Note: the PDK is modified. The flow below ran on IHP SG13G2 with a modified .lib file, in which the cells' delays, pin capacitances and power were randomly rescaled. The results are therefore not those of the original IHP SG13G2. The other PDK files (.lef, .gds, wire RC) are unchanged.

## src/rtl/coherence_bus_arbiter.sv

```systemverilog
// coherence_bus_arbiter: round-robin owner of the shared snooping request bus.
// Define ARB_TIMEOUT_EN to add a watchdog that abandons a stalled ARB_WAIT.
module coherence_bus_arbiter #(
    parameter int unsigned NUM_REQ        = 8,
    parameter int unsigned ADDR_WIDTH     = 32,
    parameter int unsigned SRC_WIDTH      = 4,
    parameter int unsigned TIMEOUT_CYCLES = 1024
) (
    input  logic                          clk,
    input  logic                          rst_n,
    input  logic [NUM_REQ-1:0]            req_valid_i,
    input  logic [NUM_REQ*ADDR_WIDTH-1:0] req_addr_i,
    input  logic [NUM_REQ*2-1:0]          req_tx_i,
    output logic [NUM_REQ-1:0]            grant_o,
    output logic                          bus_valid_o,
    output logic [SRC_WIDTH-1:0]          bus_source_o,
    output logic [ADDR_WIDTH-1:0]         bus_addr_o,
    output logic [1:0]                    bus_tx_o,
    input  logic                          resp_valid_i,
    input  logic [SRC_WIDTH-1:0]          resp_dest_i,
    input  logic                          resp_mem_i,
    output logic                          busy_o,
    output logic                          timeout_o
);

    localparam int unsigned PTR_W = (NUM_REQ > 1) ? $clog2(NUM_REQ) : 1;
    localparam logic [1:0]  TX_PUTM = 2'd2;
    localparam logic [1:0]  TX_IDLE = 2'd3;

    typedef enum logic [1:0] {
        ARB_IDLE  = 2'd0,
        ARB_BCAST = 2'd1,
        ARB_WAIT  = 2'd2
    } arb_state_e;

    arb_state_e              state_q, state_d;
    logic [PTR_W-1:0]        rr_ptr_q, rr_ptr_d;
    logic [PTR_W-1:0]        winner_q, winner_d;
    logic [ADDR_WIDTH-1:0]   addr_q, addr_d;
    logic [1:0]              tx_q, tx_d;
    logic [NUM_REQ-1:0]      grant_q, grant_d;
    logic                    bus_valid_q, bus_valid_d;

    logic [ADDR_WIDTH-1:0]   req_addr [NUM_REQ];
    logic [1:0]              req_tx   [NUM_REQ];
    logic [NUM_REQ-1:0]      eligible;

    logic                    pick_found;
    logic [PTR_W-1:0]        pick_idx;
    logic [PTR_W-1:0]        scan_ptr;
    int unsigned             scan_pos;

    logic                    dest_match;
    logic                    complete;

`ifdef ARB_TIMEOUT_EN
    localparam int unsigned CNT_W = $clog2(TIMEOUT_CYCLES) + 1;
    logic [CNT_W-1:0]        cnt_q, cnt_d;
    logic                    timeout_q, timeout_d;
`endif

    function automatic logic [PTR_W-1:0] ptr_after(input logic [PTR_W-1:0] p);
        if (32'(p) == NUM_REQ - 1) begin
            return '0;
        end
        return p + PTR_W'(1);
    endfunction

    always_comb begin
        for (int unsigned i = 0; i < NUM_REQ; i++) begin
            req_addr[i] = req_addr_i[i*ADDR_WIDTH +: ADDR_WIDTH];
            req_tx[i]   = req_tx_i[i*2 +: 2];
            eligible[i] = req_valid_i[i] && (req_tx[i] != TX_IDLE);
        end
    end

    // Rotating scan starting at rr_ptr; positions wrap without a modulo operator.
    always_comb begin
        pick_found = 1'b0;
        pick_idx   = '0;
        scan_pos   = 0;
        scan_ptr   = '0;
        for (int unsigned k = 0; k < NUM_REQ; k++) begin
            scan_pos = 32'(rr_ptr_q) + k;
            if (scan_pos >= NUM_REQ) begin
                scan_pos = scan_pos - NUM_REQ;
            end
            scan_ptr = PTR_W'(scan_pos);
            if (!pick_found && eligible[scan_ptr]) begin
                pick_found = 1'b1;
                pick_idx   = scan_ptr;
            end
        end
    end

    // Writebacks finish when memory answers; fills finish on a cache-directed response.
    assign dest_match = (resp_dest_i == SRC_WIDTH'(winner_q));
    assign complete   = resp_valid_i &&
                        ((tx_q == TX_PUTM) ? resp_mem_i : (dest_match && !resp_mem_i));

    always_comb begin
        state_d     = state_q;
        rr_ptr_d    = rr_ptr_q;
        winner_d    = winner_q;
        addr_d      = addr_q;
        tx_d        = tx_q;
        grant_d     = '0;
        bus_valid_d = 1'b0;
`ifdef ARB_TIMEOUT_EN
        cnt_d       = cnt_q;
        timeout_d   = 1'b0;
`endif
        case (state_q)
            ARB_IDLE: begin
                if (pick_found) begin
                    winner_d          = pick_idx;
                    addr_d            = req_addr[pick_idx];
                    tx_d              = req_tx[pick_idx];
                    grant_d[pick_idx] = 1'b1;
                    bus_valid_d       = 1'b1;
                    state_d           = ARB_BCAST;
                end
            end
            ARB_BCAST: begin
                state_d = ARB_WAIT;
`ifdef ARB_TIMEOUT_EN
                cnt_d   = '0;
`endif
            end
            ARB_WAIT: begin
                if (complete) begin
                    rr_ptr_d = ptr_after(winner_q);
                    state_d  = ARB_IDLE;
                end
`ifdef ARB_TIMEOUT_EN
                else if (cnt_q == CNT_W'(TIMEOUT_CYCLES - 1)) begin
                    timeout_d = 1'b1;
                    rr_ptr_d  = ptr_after(winner_q);
                    state_d   = ARB_IDLE;
                end else begin
                    cnt_d = cnt_q + CNT_W'(1);
                end
`endif
            end
            default: begin
                state_d = ARB_IDLE;
            end
        endcase
    end

    always_ff @(posedge clk or negedge rst_n) begin
        if (!rst_n) begin
            state_q     <= ARB_IDLE;
            rr_ptr_q    <= '0;
            winner_q    <= '0;
            addr_q      <= '0;
            tx_q        <= '0;
            grant_q     <= '0;
            bus_valid_q <= 1'b0;
`ifdef ARB_TIMEOUT_EN
            cnt_q       <= '0;
            timeout_q   <= 1'b0;
`endif
        end else begin
            state_q     <= state_d;
            rr_ptr_q    <= rr_ptr_d;
            winner_q    <= winner_d;
            addr_q      <= addr_d;
            tx_q        <= tx_d;
            grant_q     <= grant_d;
            bus_valid_q <= bus_valid_d;
`ifdef ARB_TIMEOUT_EN
            cnt_q       <= cnt_d;
            timeout_q   <= timeout_d;
`endif
        end
    end

    assign grant_o      = grant_q;
    assign bus_valid_o  = bus_valid_q;
    assign bus_source_o = SRC_WIDTH'(winner_q);
    assign bus_addr_o   = addr_q;
    assign bus_tx_o     = tx_q;
    assign busy_o       = (state_q != ARB_IDLE);

`ifdef ARB_TIMEOUT_EN
    assign timeout_o = timeout_q;
`else
    assign timeout_o = 1'b0;
`endif

endmodule
```

## config.mk

```make
export PLATFORM = ihp-sg13g2
export DESIGN_NAME = coherence_bus_arbiter
export DESIGN_NICKNAME = d
export VERILOG_FILES = /design/src/rtl/coherence_bus_arbiter.sv
export SDC_FILE = /design/constraint.sdc
export NUM_CORES = 1
export LEC_CHECK = 0
export ABC_AREA = 1
export BUFFER_PORTS_ARGS = -buffer_cell sg13g2_buf_2
export CORE_MARGIN = 20
export CORE_UTILIZATION = 49
export CTS_CLUSTER_DIAMETER = 100
export CTS_CLUSTER_SIZE = 4
export DETAILED_ROUTE_END_ITERATION = 16
export GPL_ROUTABILITY_DRIVEN = 0
export LIB_FILES = /design/modified/sg13g2_stdcell_typ_1p20V_25C.lib
export PLACE_DENSITY = 0.89
export SKIP_LAST_GASP = 1
export SLEW_MARGIN = 20
export SYNTH_ARGS = -nofsm -noshare
export SYNTH_HDL_FRONTEND = slang
export SYNTH_SLANG_ARGS = --single-unit
```

## constraint.sdc

```tcl
create_clock -name clk -period 5.1 [get_ports clk]
set_clock_uncertainty 0.15 [all_clocks]
set_input_delay 1.53 -clock clk [delete_from_list [all_inputs] [get_ports clk]]
set_output_delay 1.53 -clock clk [all_outputs]
set_load 0.01 [all_outputs]
```

## ihp-sg13g2_excerpts/config.mk

```make
# Some lines of ihp-sg13g2/config.mk
# The design's config.mk overrides what is set with ?=.
export DONT_USE_CELLS += \
sg13g2_lgcp_1 \
sg13g2_sighold \
sg13g2_slgcp_1 \
sg13g2_dfrbp_2
export IO_PLACER_V ?= Metal2
export IO_PLACER_H ?= Metal3
export MIN_ROUTING_LAYER    ?= Metal2
export MAX_ROUTING_LAYER    ?= Metal5
```

## ihp-sg13g2_excerpts/tech.lef

```lef
# Some lines of ihp-sg13g2/lef/sg13g2_tech.lef
LAYER Metal2
  TYPE ROUTING ;
  DIRECTION VERTICAL ;
  PITCH 0.48 ;
  WIDTH 0.20 ;
END Metal2
LAYER Metal3
  TYPE ROUTING ;
  DIRECTION HORIZONTAL ;
  PITCH 0.42 ;
  WIDTH 0.20 ;
END Metal3
LAYER Metal4
  TYPE ROUTING ;
  DIRECTION VERTICAL ;
  PITCH 0.48 ;
  WIDTH 0.20 ;
END Metal4
LAYER Metal5
  TYPE ROUTING ;
  DIRECTION HORIZONTAL ;
  PITCH 0.42 ;
  WIDTH 0.20 ;
END Metal5
# Some lines of ihp-sg13g2/lef/sg13g2_stdcell.lef
SITE CoreSite
  CLASS CORE ;
  SIZE 0.48 BY 3.78 ;
END CoreSite
```

## ihp-sg13g2_excerpts/setRC.tcl

```tcl
# Some lines of ihp-sg13g2/setRC.tcl
# Resistance in kohm and capacitance in pF, per um of wire. Final timing uses extracted values instead.
set_layer_rc -layer Metal2 -resistance 2.53519E-03 -capacitance 1.69121E-04
set_layer_rc -layer Metal3 -resistance 1.54329E-03 -capacitance 1.82832E-04
set_layer_rc -layer Metal4 -resistance 6.31424E-04 -capacitance 1.66454E-04
set_layer_rc -layer Metal5 -resistance 6.84051E-04 -capacitance 8.57431E-05
set_wire_rc -signal -resistance 2.07259E-03 -capacitance 1.73072E-04
set_wire_rc -clock -resistance 2.48603E-03 -capacitance 1.44812E-04
```

## ihp-sg13g2_excerpts/modified/cells.lib

```liberty
/* modified .lib (not the original values) */
/* Excerpt of the modified library that the flow read. Cells: for some kinds of gate, the type with
   the most total area after synthesis of run 1. Some cells of the worst setup path after synthesis
   of run 1 are included. Delay tables are given for some arcs of that path, cut to the rows and
   columns near its slews and loads. Further tables are examples, with their first few index points
   only. Everything else is left out. */
/* /design/modified/sg13g2_stdcell_typ_1p20V_25C.lib (modified) */
library (sg13g2_stdcell_typ_1p20V_25C) {
  delay_model : table_lookup;
  capacitive_load_unit (1,pf);
  leakage_power_unit : "1pW";
  time_unit : "1ns";
  voltage_unit : "1V";
  nom_voltage : 1.2;
  power_lut_template (POWER_7x7ds1) {
    variable_1 : input_transition_time;
    variable_2 : total_output_net_capacitance;
  }
  lu_table_template (TIMING_DELAY_7x7ds1) {
    variable_1 : input_net_transition;
    variable_2 : total_output_net_capacitance;
  }
  power_lut_template (passive_POWER_7x1ds1) {
    variable_1 : input_transition_time;
  }
  cell (sg13g2_a21oi_1) {
    area : 9.072;
    cell_leakage_power : 49.2251;
    pin (Y) {
      direction : "output";
      function : "!((A1*A2)+B1)";
      timing () {
        related_pin : "A1";
        timing_sense : negative_unate;
        timing_type : combinational;
        cell_fall (TIMING_DELAY_7x7ds1) {
          index_1 ("0.0186, 0.0966");
          index_2 ("0.001, 0.0234, 0.039");
          values ( \
            "0.0268513, 0.0913084, 0.134846", \
            "0.0466702, 0.119875, 0.163806" \
          );
        }
      }
      internal_power () {
        related_pin : "B1";
        rise_power (POWER_7x7ds1) {
          index_1 ("0.0186, 0.0966, 0.174");
          index_2 ("0.001, 0.0234");
          values ( \
            "0.00282212, 0.00338519", \
            "0.00274732, 0.00307201", \
            "0.00294111, 0.00297568" \
          );
        }
      }
    }
    pin (A1) {
      direction : "input";
      capacitance : 0.00256183;
    }
    pin (A2) {
      direction : "input";
      capacitance : 0.00259207;
    }
    pin (B1) {
      direction : "input";
      capacitance : 0.00244655;
    }
  }
  cell (sg13g2_and2_1) {
    area : 9.072;
    cell_leakage_power : 71.5572;
    pin (X) {
      direction : "output";
      function : "(A*B)";
      timing () {
        related_pin : "A";
        timing_sense : positive_unate;
        timing_type : combinational;
        cell_fall (TIMING_DELAY_7x7ds1) {
          index_1 ("0.0186, 0.0966, 0.174");
          index_2 ("0.001, 0.0234");
          values ( \
            "0.0445406, 0.0887154", \
            "0.0710506, 0.116327", \
            "0.0875739, 0.134116" \
          );
        }
      }
    }
    pin (A) {
      direction : "input";
      capacitance : 0.00294937;
    }
    pin (B) {
      direction : "input";
      capacitance : 0.0029419;
    }
  }
  cell (sg13g2_buf_4) {
    area : 14.5152;
    pin (X) {
      direction : "output";
      function : "A";
      timing () {
        related_pin : "A";
        timing_sense : positive_unate;
        timing_type : combinational;
        cell_rise (TIMING_DELAY_7x7ds1) {
          index_1 ("0.0186, 0.0966");
          index_2 ("0.001, 0.0936");
          values ( \
            "0.047478, 0.0981362", \
            "0.0754165, 0.126867" \
          );
        }
      }
    }
    pin (A) {
      direction : "input";
      capacitance : 0.00466471;
    }
  }
  cell (sg13g2_buf_8) {
    area : 23.5872;
    cell_leakage_power : 297.857;
    pin (X) {
      direction : "output";
      function : "A";
    }
    pin (A) {
      direction : "input";
      capacitance : 0.0107929;
    }
  }
  cell (sg13g2_dfrbpq_1) {
    area : 48.9888;
    cell_leakage_power : 250.153;
    pin (Q) {
      direction : "output";
      function : "IQ";
      timing () {
        related_pin : "CLK";
        timing_sense : non_unate;
        timing_type : rising_edge;
        cell_rise (TIMING_DELAY_7x7ds1) {
          index_1 ("0.0186, 0.0966");
          index_2 ("0.001, 0.0234");
          values ( \
            "0.146933, 0.208263", \
            "0.18225, 0.24412" \
          );
        }
      }
    }
    pin (CLK) {
      direction : "input";
      capacitance : 0.00329592;
      internal_power () {
        rise_power (passive_POWER_7x1ds1) {
          index_1 ("0.0186, 0.0966, 0.174");
          values ( \
            "0.0153551, 0.0148181, 0.0148548" \
          );
        }
      }
    }
    pin (D) {
      direction : "input";
      capacitance : 0.00168935;
    }
    pin (RESET_B) {
      direction : "input";
      capacitance : 0.00605313;
    }
    ff (IQ,IQN) {
      clear : "RESET_B'";
      clocked_on : "CLK";
      next_state : "D";
    }
  }
  cell (sg13g2_inv_1) {
    area : 5.4432;
    cell_leakage_power : 44.7323;
    pin (Y) {
      direction : "output";
      function : "!(A)";
    }
    pin (A) {
      direction : "input";
      capacitance : 0.00335492;
    }
  }
  cell (sg13g2_inv_2) {
    area : 7.2576;
    pin (Y) {
      direction : "output";
      function : "!(A)";
      timing () {
        related_pin : "A";
        timing_sense : negative_unate;
        timing_type : combinational;
        cell_fall (TIMING_DELAY_7x7ds1) {
          index_1 ("0.0186, 0.0966, 0.174");
          index_2 ("0.001, 0.0468");
          values ( \
            "0.0193791, 0.0802669", \
            "0.0383243, 0.131319", \
            "0.0481177, 0.169333" \
          );
        }
      }
    }
    pin (A) {
      direction : "input";
      capacitance : 0.00663961;
    }
  }
  cell (sg13g2_nand2_1) {
    area : 7.2576;
    cell_leakage_power : 56.8719;
    pin (Y) {
      direction : "output";
      function : "!(A*B)";
      internal_power () {
        related_pin : "B";
        rise_power (POWER_7x7ds1) {
          index_1 ("0.0186, 0.0966");
          index_2 ("0.001, 0.0234, 0.039");
          values ( \
            "0.00285804, 0.00307421, 0.00303805", \
            "0.00263453, 0.00287476, 0.00288238" \
          );
        }
      }
    }
    pin (A) {
      direction : "input";
      capacitance : 0.00274163;
    }
    pin (B) {
      direction : "input";
      capacitance : 0.00282921;
    }
  }
  cell (sg13g2_nand2_2) {
    area : 10.8864;
    pin (Y) {
      direction : "output";
      function : "!(A*B)";
      timing () {
        related_pin : "A";
        timing_sense : negative_unate;
        timing_type : combinational;
        cell_fall (TIMING_DELAY_7x7ds1) {
          index_1 ("0.0966, 0.174, 0.3294");
          index_2 ("0.001, 0.0468");
          values ( \
            "0.0510974, 0.178379", \
            "0.0634824, 0.216135", \
            "0.0801523, 0.275538" \
          );
        }
      }
    }
    pin (A) {
      direction : "input";
      capacitance : 0.00531204;
    }
    pin (B) {
      direction : "input";
      capacitance : 0.00542747;
    }
  }
  cell (sg13g2_nor2b_1) {
    area : 9.072;
    cell_leakage_power : 79.4574;
    pin (Y) {
      direction : "output";
      function : "!(A+!B_N)";
    }
    pin (A) {
      direction : "input";
      capacitance : 0.00324506;
    }
    pin (B_N) {
      direction : "input";
      capacitance : 0.00251518;
    }
  }
  cell (sg13g2_nor3_2) {
    area : 16.3296;
    pin (Y) {
      direction : "output";
      function : "!(A+B+C)";
      timing () {
        related_pin : "C";
        timing_sense : negative_unate;
        timing_type : combinational;
        cell_rise (TIMING_DELAY_7x7ds1) {
          index_1 ("0.0186, 0.0966, 0.174");
          index_2 ("0.001, 0.0468, 0.078");
          values ( \
            "0.0384273, 0.210427, 0.32433", \
            "0.0577077, 0.234756, 0.349255", \
            "0.0695466, 0.260162, 0.374613" \
          );
        }
      }
    }
    pin (A) {
      direction : "input";
      capacitance : 0.00639326;
    }
    pin (B) {
      direction : "input";
      capacitance : 0.0063845;
    }
    pin (C) {
      direction : "input";
      capacitance : 0.00618475;
    }
  }
  cell (sg13g2_o21ai_1) {
    area : 9.072;
    cell_leakage_power : 98.7792;
    pin (Y) {
      direction : "output";
      function : "!((A1+A2)*B1)";
      timing () {
        related_pin : "A1";
        timing_sense : negative_unate;
        timing_type : combinational;
        cell_rise (TIMING_DELAY_7x7ds1) {
          index_1 ("0.0186, 0.0966");
          index_2 ("0.001, 0.0234, 0.039");
          values ( \
            "0.0474575, 0.158775, 0.234999", \
            "0.0676973, 0.181783, 0.258207" \
          );
        }
      }
    }
    pin (A1) {
      direction : "input";
      capacitance : 0.00401214;
    }
    pin (A2) {
      direction : "input";
      capacitance : 0.00397531;
    }
    pin (B1) {
      direction : "input";
      capacitance : 0.00381946;
    }
  }
  cell (sg13g2_tielo) {
    area : 7.2576;
    cell_leakage_power : 29.5025;
    pin (L_LO) {
      direction : "output";
      function : "0";
    }
  }
  cell (sg13g2_xor2_1) {
    area : 14.5152;
    cell_leakage_power : 112.738;
    pin (X) {
      direction : "output";
      function : "(A^B)";
      timing () {
        related_pin : "A";
        timing_sense : non_unate;
        timing_type : combinational;
        cell_rise (TIMING_DELAY_7x7ds1) {
          index_1 ("0.0186, 0.0966");
          index_2 ("0.001, 0.0234, 0.039");
          values ( \
            "0.0369975, 0.12012, 0.177051", \
            "0.0550239, 0.140973, 0.198089" \
          );
        }
      }
    }
    pin (A) {
      direction : "input";
      capacitance : 0.00568782;
    }
    pin (B) {
      direction : "input";
      capacitance : 0.00508425;
    }
  }
}
```

The following results are with the modified .lib, not the original.
==> Yosys cells after proc, flatten, opt, wreduce, memory -nomap -nowiden <==
Index checks and enable logic that the tools add are counted.
{ "classes": {"n_addsub": 16, "magnitude_cmp": 19, "n_eq_ne": 15, "muxes": 61, "bitwise": 1, "n_reduce_logical": 31} }
{ "ops": {"columns": ["cell", "n"], "rows": [
  ["32-bit binary-select mux with 3-bit select", 1],
  ["32-bit 2-to-1 mux", 2],
  ["3-bit 2-to-1 mux", 18],
  ["3-bit by 4-bit < comparator with 1-bit output, second input constant", 9],
  ["4-bit >= comparator, second input constant", 8],
  ["1-bit binary-select mux with 3-bit select", 8],
  ["3-bit by 1-bit subtractor with 3-bit output, second input constant", 8],
  ["1-bit 2-to-1 mux", 23],
  ["2-bit != test, second input constant", 10],
  ["1-bit logical AND", 18],
  ["3-bit by 3-bit adder with 4-bit output, second input constant", 4],
  ["8-bit 2-to-1 mux", 2],
  ["3-bit by 2-bit adder with 4-bit output, second input constant", 2],
  ["1-bit zero test", 8],
  ["2-bit 2-to-1 mux", 4],
  ["2-bit binary-select mux with 3-bit select", 1],
  ["2-bit one-hot mux with 3 select lines", 1],
  ["2-bit AND reduction", 3],
  ["3-bit by 1-bit adder with 4-bit output, second input constant", 1],
  ["2-bit == test, second input constant", 2],
  ["4-bit by 3-bit == test with 1-bit output", 1],
  ["3-bit by 4-bit >= comparator with 1-bit output, second input constant", 1],
  ["3-bit NOT with 4-bit output", 1],
  ["3-bit by 1-bit adder with 3-bit output, second input constant", 1],
  ["other kinds (6)", 6]
]} }
{ "totals": {"regBits": 51, "word_cells": 150} }

==> Depth between registers and ports, before layout <==
Gate-level depths: netlist of run 1.
{ "logic_depth": {"word_depth": 32, "ltp_mapped": 24} }

==> Worst setup path before layout of run 1 <==
Ideal clock, no wire load.
{ "synth_timing": {"path_type": "input-to-reg", "start": "input port req_valid_i[6]", "end": "register addr_q[27] (netlist: bus_addr_o[27])", "setup_ns": 0.109, "arrival_time_ns": 2.682, "t_required_ns": 4.841, "slack_ns": 2.159, "stages": 20, "n_path_buf": 2, "path_cell_list": "inv_1 a21oi_1 nand2_1 a21oi_1 o21ai_1 nand2_2 nor2_2 nand4_1 nor3_2 a21oi_2 nor2_2 inv_2 a21oi_2 buf_8 buf_4 a21oi_1 and2_1 a21oi_1 a21oi_1 inv_1"} }
{ "synth_between": {"elab_chain_cells": 29} }
{ "synth_lines": {"columns": ["element", "line_no", "source"], "rows": [
  ["from (decl)", "11", "input logic [NUM_REQ-1:0] req_valid_i,"],
  ["1-bit logical AND *", "73", "eligible[i] = req_valid_i[i] && (req_tx[i] != TX_IDLE);"],
  ["1-bit binary-select mux with 3-bit select", "89", "if (!pick_found && eligible[scan_ptr]) begin"],
  ["1-bit 2-to-1 mux (not written as such)", "89", null],
  ["1-bit 2-to-1 mux", "89", null],
  ["1-bit zero test", "89", null],
  ["1-bit logical AND", "89", null],
  ["1-bit 2-to-1 mux", "89", null],
  ["1-bit zero test", "89", null],
  ["(+12 left out)", null, null],
  ["1-bit logical AND", "89", null],
  ["1-bit 2-to-1 mux", "89", null],
  ["1-bit zero test", "89", null],
  ["1-bit logical AND", "89", null],
  ["3-bit 2-to-1 mux", "89", null],
  ["3-bit NOT with 4-bit output (not written as such)", "117", "addr_d = req_addr[pick_idx];"],
  ["32-bit binary-select mux with 3-bit select", "117", null],
  ["32-bit 2-to-1 mux (not written as such) (2 in series)", "117", null],
  ["to (signal assigned)", "168", "addr_q <= addr_d;"],
  ["to (decl)", "39", "logic [ADDR_WIDTH-1:0] addr_q, addr_d;"]
]} }
Mark *: on every way between the ends. The rest lies on a longest branch, timed or not. The select of a mux whose other input is x is not followed.
A chain may end at the register's enable or synchronous reset.

==> Worst setup path after layout of run 1 <==
{ "layout_timing": {"start": "input port req_valid_i[4]", "end": "register addr_q[30] (netlist: bus_addr_o[30])"} }
The elaborated chain is that of the path after synthesis.

==> Cells and area after synthesis of run 1, for the excerpt's cell types <==
{ "synth_cell_usage": {"columns": ["cell_type", "n", "total_area_um2"], "rows": [
  ["dfrbpq_1", 51, 2498.4],
  ["a21oi_1", 153, 1388.0],
  ["nand2_1", 55, 399.2],
  ["inv_1", 67, 364.7],
  ["nor2b_1", 37, 335.7],
  ["and2_1", 30, 272.2],
  ["buf_8", 11, 259.5],
  ["o21ai_1", 16, 145.2],
  ["buf_4", 9, 130.6],
  ["xor2_1", 5, 72.6],
  ["inv_2", 5, 36.3],
  ["nand2_2", 2, 21.8],
  ["nor3_2", 1, 16.3],
  ["tielo", 1, 7.3],
  ["types not in the excerpt (13)", 225, 2179.0],
  ["all cells", 668, 8126.6]
]} }

==> Worst setup path after synthesis of run 1, arc by arc <==
Ideal clock, no wire load.
{ "synth_launch": {"path_type": "input-to-reg", "input_arrival_ns": 1.5300} }
{ "synth_arcs": {"columns": ["cell_type", "pins", "edge_in_out", "in_slew_ns", "load_cap_pF", "arc_delay_ns", "out_arrival_ns"], "rows": [
  ["inv_1", "A to Y", "fall to rise", 0.0000, 0.0025, 0.0223, 1.5523],
  ["a21oi_1", "B1 to Y", "rise to fall", 0.0164, 0.0054, 0.0216, 1.5739],
  ["nand2_1", "A to Y", "fall to rise", 0.0337, 0.0053, 0.0418, 1.6157],
  ["a21oi_1", "A2 to Y", "rise to fall", 0.0360, 0.0078, 0.0540, 1.6697],
  ["o21ai_1", "A1 to Y", "fall to rise", 0.0458, 0.0119, 0.1090, 1.7787],
  ["nand2_2", "A to Y", "rise to fall", 0.1090, 0.0094, 0.0773, 1.8560],
  ["nor2_2", "B to Y", "fall to rise", 0.0583, 0.0108, 0.0616, 1.9176],
  ["nand4_1", "A to Y", "rise to fall", 0.0565, 0.0092, 0.1431, 2.0607],
  ["nor3_2", "C to Y", "fall to rise", 0.1483, 0.0078, 0.0934, 2.1542],
  ["a21oi_2", "A1 to Y", "rise to fall", 0.0861, 0.0086, 0.0533, 2.2074],
  ["nor2_2", "B to Y", "fall to rise", 0.0378, 0.0134, 0.0630, 2.2704],
  ["inv_2", "A to Y", "rise to fall", 0.0656, 0.0126, 0.0511, 2.3215],
  ["a21oi_2", "A1 to Y", "fall to rise", 0.0371, 0.0110, 0.0534, 2.3748],
  ["buf_8", "A to X", "rise to rise", 0.0524, 0.0293, 0.0559, 2.4307],
  ["buf_4", "A to X", "rise to rise", 0.0198, 0.0259, 0.0615, 2.4922],
  ["a21oi_1", "A1 to Y", "rise to fall", 0.0287, 0.0030, 0.0351, 2.5273],
  ["and2_1", "A to X", "fall to fall", 0.0271, 0.0026, 0.0506, 2.5779],
  ["a21oi_1", "A1 to Y", "fall to rise", 0.0161, 0.0025, 0.0375, 2.6154],
  ["a21oi_1", "A1 to Y", "rise to fall", 0.0371, 0.0033, 0.0384, 2.6537],
  ["inv_1", "A to Y", "fall to rise", 0.0293, 0.0017, 0.0283, 2.6820]
]} }
{ "synth_path_end": {"arrival_time_ns": 2.6820, "t_required_ns": 4.8414, "slack_ns": 2.1594} }

The following results are with the modified .lib, not the original.
==> flow_summary_export.csv, run 1 <==
group,metric,value,unit
outcome,status,"finished, final reports clean",
timing,post-route-period-util,71.70,%
flow_run,maxCapViolCount,0,
timing,hold_ws,0.1562,ns
timing,setup_tns,0,ns
critical_path,crit_buf_inv,8,
global_route,grt_antenna_before_repair,0,
logic_synthesis,share_of_synthesized_area_occupied_by_flip_flops_and_latches,30.74,%
logic_synthesis,post_synth.cell_area_avg,12.17,um^2
timing,slew_headroom,79.95,%
critical_path,critical_path.max_fanout,8,
cts,clk_root_buffer_cell,"sg13g2_buf_4",
logic_synthesis,post_synth_num_cell_types,27,
cts,cts_post_setup_buffers_inserted,0,
drt,wl_metal4,1515,um
drt,ant_nets,0,
drt,routed_wirelength,29790,um
critical_path,cpMostUsedCell,"sg13g2_buf_1",
logic_synthesis,yosysTopAreaCell,"sg13g2_dfrbpq_1",
cts,cts_repair_resize_count,0,
timing,setup_viol,0,
final_layout,layout_common_cells,"sg13g2_buf_2, sg13g2_a21oi_1, sg13g2_a22oi_1",
timing,grt_setup_unrepaired,"false",
critical_path,worstPathRequired,5.00,ns
critical_path,worst_setup_path_end_kind,"flip-flop",
critical_path,crit_path_start_kind,"primary input",
final_layout,final.fill_count,878,
drt,post-route-drc-count,0,
cts,numCtsBuffers,9,
timing,hold_violations,0,
cts,tritoncts_clock_tree,"done",
global_route,grt_start_max_net_pins,9,
drt,vias_per_cell,5.923,
cts,clock_latency,0.16,ns
die,tap_cells,0,
drt,drt_iter0_drc,419,
global_route,grt_pass1_wl,43570,um
final_layout,flow.area_growth_from_synthesis,38.05,%
critical_path,timing_worst_setup_path_type,"in2reg",
drt,dr_wl_metal3,14090,um
logic_synthesis,synthesis.area,0.008130,mm^2
cts,clock_h_tree_levels,3,
critical_path,path_cells,"buf_2 > inv_1 > a21oi_1 > nand2_1 > a21oi_1 > nor2_1 > nor2_1 > nor2b_1 > nand2_2 > o21ai_1 > inv_1 > nor3_1 > buf_1 > buf_1 > buf_1 > buf_1 > a22oi_1 > nand3_1 > a21oi_1 > inv_1",
timing,min_period,3.657,ns
logic_synthesis,yosys-top-cells-area,"sg13g2_dfrbpq_1, sg13g2_a21oi_1, sg13g2_a22oi_1",
critical_path,family_with_the_most_delay_on_the_worst_path,"simple AND/OR/NAND/NOR gates",
critical_path,crit_path_max_incr_delay,0.43,ns
die,number_of_i_o_pins,337,
final_layout,layout_cell_share_with_drive_strength_beyond_1,34.45,%
timing,timing_max_transition_violations_final,0,
global_route,grt_pass1_vias,6156,
timing,clock.fmax,273.5,MHz
die,core-area,0.01605,mm^2
logic_synthesis,synth.top_cell.area_share,30.74,%
drt,detailed_routing_wirelength_on_metal2,14120,um
logic_synthesis,synthCells,668,
cts,cts_sinks,51,
final_layout,antenna_cells_inserted,0,
timing,worstMarginPinSlew,0.5028,ns
die,die_h,168.8,um
logic_synthesis,yosys_warnings,1,
die,fp-row-count,33,
critical_path,critical-path-slowest-cell,"sg13g2_nor3_1",
final_layout,mostFrequentLayoutCell,"sg13g2_buf_2",
logic_synthesis,synth-seq-cells,51,
timing,drv_fanout,0,
logic_synthesis,postSynth.topFlopCell,"sg13g2_dfrbpq_1",
cts,cts_hold_buffers_added,0,
final_layout,finish.net_count,1327,
cts,cts_max_path_buffers,2,
die,fp.dieW,168.8,um
die,initial_utilization,50.67,%
die,floorplan.die_area,0.02850,mm^2
hold_path,hp-class,"reg2reg",
critical_path,arrival,3.55,ns
drt,drt-pass1-iter-count,4,
global_route,global_route.overflow_total,0,
drt,wl_per_cell,28.59,um
drt,via_count,6172,
critical_path,ff2ff_setup_slack,2.39,ns
placed_design,hpwlAfterDp,25780,um
cts,clk_pin_slew_worst_paths,0.03,ns
global_route,grt_usage,13.79,%
placed_design,port_buffers,334,
-- per-layer routing --
| layer | vias to the layer above | part of all wire, % | global-route usage (%) |
|---|---|---|---|
| Metal1 | 3105 | - | - |
| Metal2 | 2765 | 47 | 32.61 |
| Metal3 | 285 | 47 | 23.31 |
| Metal4 | 17 | 5.1 | 0.3052 |
| Metal5 | - | 0.17 | 0 |
-- cells by family (layout without fill, tap and decap cells) --
kind of cell              count (synthesis)  in the layout  share of synthesized area (%)
xor gates and xnor gates                  7              7                          1.250
DFF                                      51             51                          30.74
other                                     1              2                        0.08931
AOI/OAI and AO/OA                       272            272                          32.82
and+or+nand+nor                         212            212                          21.79
buffers and inverters                   125            498                          13.31
-- Yosys cell counts (all sizes together) (2+ instances only) --
library cell	instances
a21oi	157
a22oi	98
and2	30
buf	52
dfrbpq	51
inv	73
nand2	57
nand3	35
nor2	42
nor2b	37
nor3	9
o21ai	16
xnor2	2
xor2	5
-- sequential cells by signal, summed over array words and instances, names as in the netlist --
register,flops
bus_addr_o,32
bus_tx_o,2
bus_valid_o,1
grant_o,8
rr_ptr_q,3
state_q,2
winner_q,3
-- final cells by class --
type / instances / area (um^2) / area share (%)
multi-input combinational: 491 / 4543 / 40.48
clock buffer: 9 / 130.6 / 1.164
tie: 2 / 14.52 / 0.1293
sequential: 51 / 2498 / 22.26
timing repair buffer: 411 / 3591 / 31.99
inverter: 73 / 419.1 / 3.734
clock inverter: 5 / 27.22 / 0.2425
-- metrics by stage --
stage          area, um^2  std cells  worst slack, ns  utilization (%)
3_3_place_gp        11070       1028            1.326            68.96
5_1_grt             11220       1042            1.232            69.95
6_report            11220       1042            1.443            69.95
4_1_cts             11220       1042            1.490            69.95
3_5_place_dp        11070       1028            1.334            68.96
2_1_floorplan        8138        669            2.159                -
-- path summary, 6_finish.rpt --
kind,start,endpoint,cells after the start
hold reg to reg,rr_ptr_q[0],rr_ptr_q[0],2
setup reg to reg,rr_ptr_q[0],bus_addr_o[30],20
hold / removal,rr_ptr_q[0],rr_ptr_q[0],2
max in group asynchronous,rst_n,grant_o[5],5
min in group asynchronous,rst_n,bus_addr_o[6],1
setup / recovery,req_valid_i[4],bus_addr_o[30],20
-- worst min-delay path, stage by stage, from the launching register on --
cell and delay, ns:
sg13g2_dfrbpq_1 0.20, sg13g2_nor2_1 0.06, sg13g2_a21oi_1 0.02
Power of run 1 is left out: the tool's default activity adds up to more than one toggle a clock period on the data nets, which glitch-free logic cannot reach.
==> inputs of run 2 (changes only) <==
--- a/config.mk
+++ b/config.mk
@@ -5,7 +5,7 @@
 export SDC_FILE = /design/constraint.sdc
 export NUM_CORES = 1
 export LEC_CHECK = 0
-export ABC_AREA = 1
+export ABC_AREA = 0
 export BUFFER_PORTS_ARGS = -buffer_cell sg13g2_buf_2
 export CORE_MARGIN = 20
 export CORE_UTILIZATION = 49
@@ -14,7 +14,7 @@
 export DETAILED_ROUTE_END_ITERATION = 16
 export GPL_ROUTABILITY_DRIVEN = 0
 export LIB_FILES = /design/modified/sg13g2_stdcell_typ_1p20V_25C.lib
-export PLACE_DENSITY = 0.89
+export PLACE_DENSITY = 0.84
 export SKIP_LAST_GASP = 1
 export SLEW_MARGIN = 20
 export SYNTH_ARGS = -nofsm -noshare
==> constraint.sdc (replaced) <==
create_clock -name clk -period 3.6 [get_ports clk]
set_clock_uncertainty 0.15 [all_clocks]
set_input_delay 1.08 -clock clk [delete_from_list [all_inputs] [get_ports clk]]
set_output_delay 1.08 -clock clk [all_outputs]
set_load 0.01 [all_outputs]
The following results are with the modified .lib, not the original.
==> run 2 against run 1 <==
Sequential share of layout area down 2.9 points; routed wire length rose by 8.0%; register-to-register slack worse by 1.3 ns; non-clock buffer count fell by 4; synthesized area up 21%; synthesized cell count shrank 9.3%; die area grew 16%; core utilization decreased by 2.8 points; final cell count decreased by 6.0%; highest routed layer is now Metal4.
==> flow_summary_export.csv, run 2 <==
group,metric,value,unit
outcome,status,"finished, final reports clean",
critical_path,arrival,3.03,ns
critical_path,worstPathRequired,3.46,ns
placed_design,port_buffers,334,
hold_path,holdPathStages,2,
global_route,grt_start_max_net_pins,9,
final_layout,largest_reg_flops,32,
cts,clk_pin_slew_worst_paths,0.02,ns
drt,via_count,5908,
timing,hold_violations,0,
logic_synthesis,synth.top_cell.area_share,25.44,%
placed_design,hpwlAfterDp,28650,um
logic_synthesis,post_synth.cell_area_avg,16.21,um^2
timing,post-route-period-util,87.96,%
die,tap_cells,0,
timing,clock.fmax,315.8,MHz
critical_path,critical_path.startpoint,"req_tx_i[3]",
timing,setup_tns,0,ns
timing,worstMarginPinSlew,0.4841,ns
drt,ant_nets,0,
timing,setup_viol,0,
logic_synthesis,yosys-top-cells-area,"sg13g2_dfrbpq_1, sg13g2_mux4_1, sg13g2_mux2_1",
flow_run,maxCapViolCount,0,
die,fp.dieW,181.6,um
critical_path,timing_worst_setup_path_type,"in2reg",
logic_synthesis,synth-seq-cells,51,
timing,drv_fanout,0,
timing,grt_setup_unrepaired,"false",
die,floorplan.die_area,0.03297,mm^2
logic_synthesis,yosysTopAreaCell,"sg13g2_dfrbpq_1",
hold_path,hp-class,"reg2reg",
global_route,grt_usage,12.45,%
critical_path,r2r-start,"rr_ptr_q[0]",
logic_synthesis,netlist_top_cells_count,"sg13g2_nor2_1, sg13g2_mux2_1, sg13g2_dfrbpq_1, sg13g2_o21ai_1, sg13g2_nand2b_1",
logic_synthesis,synthCells,606,
final_layout,fin_util,67.17,%
logic_synthesis,share_of_synthesized_area_occupied_by_flip_flops_and_latches,25.44,%
critical_path,crit_path_start_kind,"primary input",
drt,vias_per_cell,6.035,
die,die_h,181.6,um
hold_path,min_delay_worst_endpoint,"state_q[1]",
critical_path,critical_path.max_fanout,8,
cts,cts_sinks,51,
cts,tritoncts_clock_tree,"done",
critical_path,ff2ff_setup_slack,1.06,ns
timing,timing_max_transition_violations_final,0,
logic_synthesis,post-synth-top-count-cell,"sg13g2_nor2_1",
cts,numCtsBuffers,9,
logic_synthesis,yosys_warnings,1,
timing,slew_headroom,80.69,%
global_route,grt_pass1_vias,6045,
die,initial_utilization,51.14,%
final_layout,layout_common_cells,"sg13g2_buf_2, sg13g2_nor2_1, sg13g2_mux2_1",
final_layout,mostFrequentLayoutCell,"sg13g2_buf_2",
cts,clk_root_buffer_cell,"sg13g2_buf_8",
drt,drt-pass1-iter-count,5,
critical_path,r2r.worst_path.cells,13,
drt,post-route-drc-count,0,
cts,cts_repair_resize_count,0,
drt,drt_iter0_drc,431,
drt,wl_per_cell,32.85,um
drt,routed_wirelength,32160,um
cts,clock_latency,0.12,ns
global_route,global_route.overflow_total,0,
hold_path,worstHoldStart,"state_q[0]",
cts,cts_hold_buffers_added,0,
final_layout,antenna_cells_inserted,0,
die,fp-row-count,36,
critical_path,timing.rr.end,"bus_addr_o[19]",
die,core-area,0.01920,mm^2
final_layout,layout_cell_share_with_drive_strength_beyond_1,39.94,%
final_layout,flow.area_growth_from_synthesis,31.33,%
final_layout,finish.net_count,1264,
logic_synthesis,post_synth_num_cell_types,36,
critical_path,worst_setup_path_end_kind,"flip-flop",
global_route,grt_antenna_before_repair,0,
cts,clock_h_tree_levels,3,
logic_synthesis,postSynth.topFlopCell,"sg13g2_dfrbpq_1",
cts,cts_post_setup_buffers_inserted,0,
logic_synthesis,synthesis.area,0.009821,mm^2
cts,cts_max_path_buffers,2,
timing,min_period,3.167,ns
die,number_of_i_o_pins,337,
global_route,grt_pass1_wl,46040,um
==> run 2: cell families (layout without fill, tap and decap cells) <==
family / count (synthesis) / after routing / synth area share [%]
XOR/XNOR: 6 / 6 / 0.8868
AO/OA/AOI/OAI: 104 / 104 / 10.78
other: 1 / 2 / 0.07390
buffers and inverters: 59 / 431 / 8.462
multiplexers: 109 / 109 / 27.66
AND/OR/NAND/NOR: 276 / 276 / 26.70
flip-flops: 51 / 51 / 25.44
==> run 2: critical path: stages <==
cell and delay, ns:
sg13g2_buf_2 0.04, sg13g2_nand2_1 0.09, sg13g2_nand2_1 0.18, sg13g2_mux4_1 0.25, sg13g2_nand3_1 0.07, sg13g2_o21ai_1 0.04, sg13g2_a22oi_1 0.08, sg13g2_o21ai_1 0.13
sg13g2_inv_1 0.24, sg13g2_nand3_1 0.49, sg13g2_buf_1 0.18, sg13g2_nor2_1 0.10, sg13g2_nor3_2 0.04
==> run 2: worst max-delay path by stage <==
| stage | to | slack [ns] | cells after the start |
|---|---|---|---|
| after global placement | bus_addr_o[10] | 0.43 | 13 |
| after floorplan | bus_addr_o[3] | 0.93 | 14 |
| after global routing | bus_addr_o[20] | 0.23 | 13 |
| final | bus_addr_o[19] | 0.43 | 13 |
| after CTS | bus_addr_o[19] | 0.45 | 13 |
| after detailed placement | bus_addr_o[19] | 0.33 | 13 |
==> run 2: layout make-up <==
cell class	count	area [um^2]
fill	973	6305
clock buffer	9	212.3
inverter	10	58.06
multi-input combinational	495	6485
timing repair buffer	407	3603
sequential	51	2498
clock inverter	5	27.22
tie	2	14.52
==> run 2: routing by layer <==
metal | wire [um] | track usage (%) | vias to the layer above
Metal3 | 16100 | 21.85 | 191
Metal1 | - | - | 3019
Metal2 | 15210 | 28.60 | 2698
Metal4 | 853 | 0.02703 | 0
Metal5 | 0 | 0 | -
==> run 2: metrics by stage <==
| stage | worst slack [ns] | instance area [um^2] | hold slack [ns] | cells |
|---|---|---|---|---|
| 2_1_floorplan | 0.9265 | 9829 | 0.1138 | 607 |
| 3_3_place_gp | 0.4301 | 12660 | 0.1310 | 965 |
| 3_5_place_dp | 0.3334 | 12660 | 0.1441 | 965 |
| 4_1_cts | 0.4535 | 12900 | 0.1497 | 979 |
| 5_1_grt | 0.2321 | 12900 | 0.1794 | 979 |
| 6_report | 0.4334 | 12900 | 0.1528 | 979 |
Power of run 2 is left out for the same reason.
==> inputs of run 3 (changes only) <==
--- a/config.mk
+++ b/config.mk
@@ -14,8 +14,8 @@
 export DETAILED_ROUTE_END_ITERATION = 16
 export GPL_ROUTABILITY_DRIVEN = 0
 export LIB_FILES = /design/modified/sg13g2_stdcell_typ_1p20V_25C.lib
-export PLACE_DENSITY = 0.84
-export SKIP_LAST_GASP = 1
+export PLACE_DENSITY_LB_ADDON = 0.08
+export REMOVE_ABC_BUFFERS = 1
 export SLEW_MARGIN = 20
 export SYNTH_ARGS = -nofsm -noshare
 export SYNTH_HDL_FRONTEND = slang
The following results are with the modified .lib, not the original.
==> run 3 against run 2 <==
Final area rose by 0.13%; fmax rose by 1.9%; final cell count rose by 0.51%; worst setup slack improved by 0.060 ns; critical path depth rose by 3; sequential cell count did not move; sequential share of layout area barely moved; non-clock buffer count rose by 5.
==> flow_summary_export.csv, run 3 (synthesized netlist as in run 2, its figures left out) <==
group,metric,value,unit
drt,detailed_routing_wirelength_on_metal2,17240,um
global_route,grt_pass1_wl,47980,um
global_route,global_route.overflow_total,0,
die,tap_cells,0,
timing,timing_max_transition_violations_final,0,
critical_path,worstPathRequired,3.46,ns
timing,hold_violations,0,
timing,drv_fanout,0,
final_layout,antenna_cells_inserted,0,
cts,clk_pin_slew_worst_paths,0.02,ns
timing,clock.fmax,321.9,MHz
die,floorplan.die_area,0.03297,mm^2
drt,vias_per_cell,6.252,
timing,setup_tns,0,ns
global_route,grt_usage,12.95,%
cts,cts_post_setup_buffers_inserted,0,
timing,post-route-period-util,86.30,%
critical_path,worst_setup_path_end_kind,"flip-flop",
die,fp.dieW,181.6,um
cts,cts_repair_resize_count,0,
timing,min_period,3.107,ns
drt,drt_iter0_drc,350,
critical_path,critical_path.max_fanout,8,
placed_design,port_buffers,334,
outcome,status,"finished, final reports clean",
timing,slew_headroom,86.24,%
cts,tritoncts_clock_tree,"done",
final_layout,layout_common_cells,"sg13g2_buf_2, sg13g2_nor2_1, sg13g2_buf_1",
cts,clk_root_buffer_cell,"sg13g2_buf_8",
drt,wl_per_cell,33.14,um
final_layout,mostFrequentLayoutCell,"sg13g2_buf_2",
final_layout,flow.area_growth_from_synthesis,31.50,%
flow_run,maxCapViolCount,0,
critical_path,critical-path-slowest-cell,"sg13g2_nand2b_2",
critical_path,arrival,2.96,ns
drt,post-route-drc-count,0,
placed_design,hpwlAfterDp,28540,um
drt,routed_wirelength,32610,um
drt,ant_nets,0,
critical_path,timing_worst_setup_path_type,"in2reg",
drt,via_count,6152,
global_route,grt_antenna_before_repair,0,
drt,dr_wl_metal3,14150,um
drt,wl_metal4,1215,um
timing,grt_setup_unrepaired,"false",
hold_path,hp-class,"reg2reg",
cts,cts_hold_buffers_added,0,
global_route,grt_pass1_vias,6496,
timing,worstMarginPinSlew,0.3451,ns
final_layout,finish.net_count,1269,
die,fp-row-count,36,
final_layout,fin_util,67.25,%
cts,numCtsBuffers,9,
critical_path,crit_path_start_kind,"primary input",
cts,clock_latency,0.12,ns
global_route,grt_start_max_net_pins,9,
final_layout,largest_reg_flops,32,
die,initial_utilization,51.14,%
die,die_h,181.6,um
die,core-area,0.01920,mm^2
drt,drt-pass1-iter-count,5,
cts,cts_sinks,51,
critical_path,path_cells,"buf_2 > nand2_2 > buf_1 > a22oi_1 > nand2b_2 > nand4_1 > nand2b_2 > or3_1 > a21o_1 > a221oi_1 > buf_2 > buf_8 > buf_1 > mux4_1 > nor2_1 > nor3_2",
cts,clock_h_tree_levels,3,
critical_path,crit_path_max_incr_delay,0.21,ns
timing,hold_ws,0.1345,ns
final_layout,layout_cell_share_with_drive_strength_beyond_1,39.74,%
die,number_of_i_o_pins,337,
timing,setup_viol,0,
cts,cts_max_path_buffers,2,
[run 3: cell types whose count changed in the layout (fill, tap and decap cells not counted)]
cell / change
sg13g2_buf_4: -1
sg13g2_buf_8: -1
sg13g2_buf_1: +5
sg13g2_buf_2: +2
[run 3: per-stage QoR]
| stage | std cells | area [um^2] | setup slack [ns] |
|---|---|---|---|
| after floorplan | 558 | 9056 | -3.286 |
| after global placement | 970 | 12680 | 0.5048 |
| after detailed placement | 970 | 12680 | 0.3940 |
| after CTS | 984 | 12910 | 0.5364 |
| after global routing | 984 | 12910 | 0.3668 |
| final | 984 | 12910 | 0.4933 |
[run 3: worst paths after layout]
kind	from	to	slack [ns]	depth (start not counted)
max	req_tx_i[11]	bus_addr_o[21]	0.49	16
min	state_q[0]	state_q[1]	0.13	2
max reg2reg	rr_ptr_q[1]	bus_addr_o[11]	1.19	17
min reg2reg	state_q[0]	state_q[1]	0.13	2
max in group asynchronous	rst_n	bus_addr_o[27]	1.75	4
min in group asynchronous	rst_n	grant_o[3]	0.99	1
[run 3: worst max-delay path: cells and delay by family]
kind / cells / cell delay (ns)
muxes: 1 / 0.20
AOI/OAI and AO/OA: 3 / 0.36
and+or+nand+nor: 7 / 0.83
buffers and inverters: 5 / 0.48
[run 3: layout make-up]
| cell class | count | area [um^2] |
|---|---|---|
| sequential | 51 | 2498 |
| clock buffer | 9 | 212.3 |
| inverter | 10 | 58.06 |
| timing repair buffer | 412 | 3620 |
| multi-input combinational | 495 | 6485 |
| fill | 1014 | 6289 |
| clock inverter | 5 | 27.22 |
| tie | 2 | 14.52 |
[run 3: layer usage]
layer   global-route usage, %  share of wire (%)  vias up
Metal2                  33.55                 53     2888
Metal3                  19.74                 43      233
Metal5                      0              0.043        -
Metal4                 0.1216                3.7        3
Metal1                      -                  -     3028
Power of run 3 is left out for the same reason.
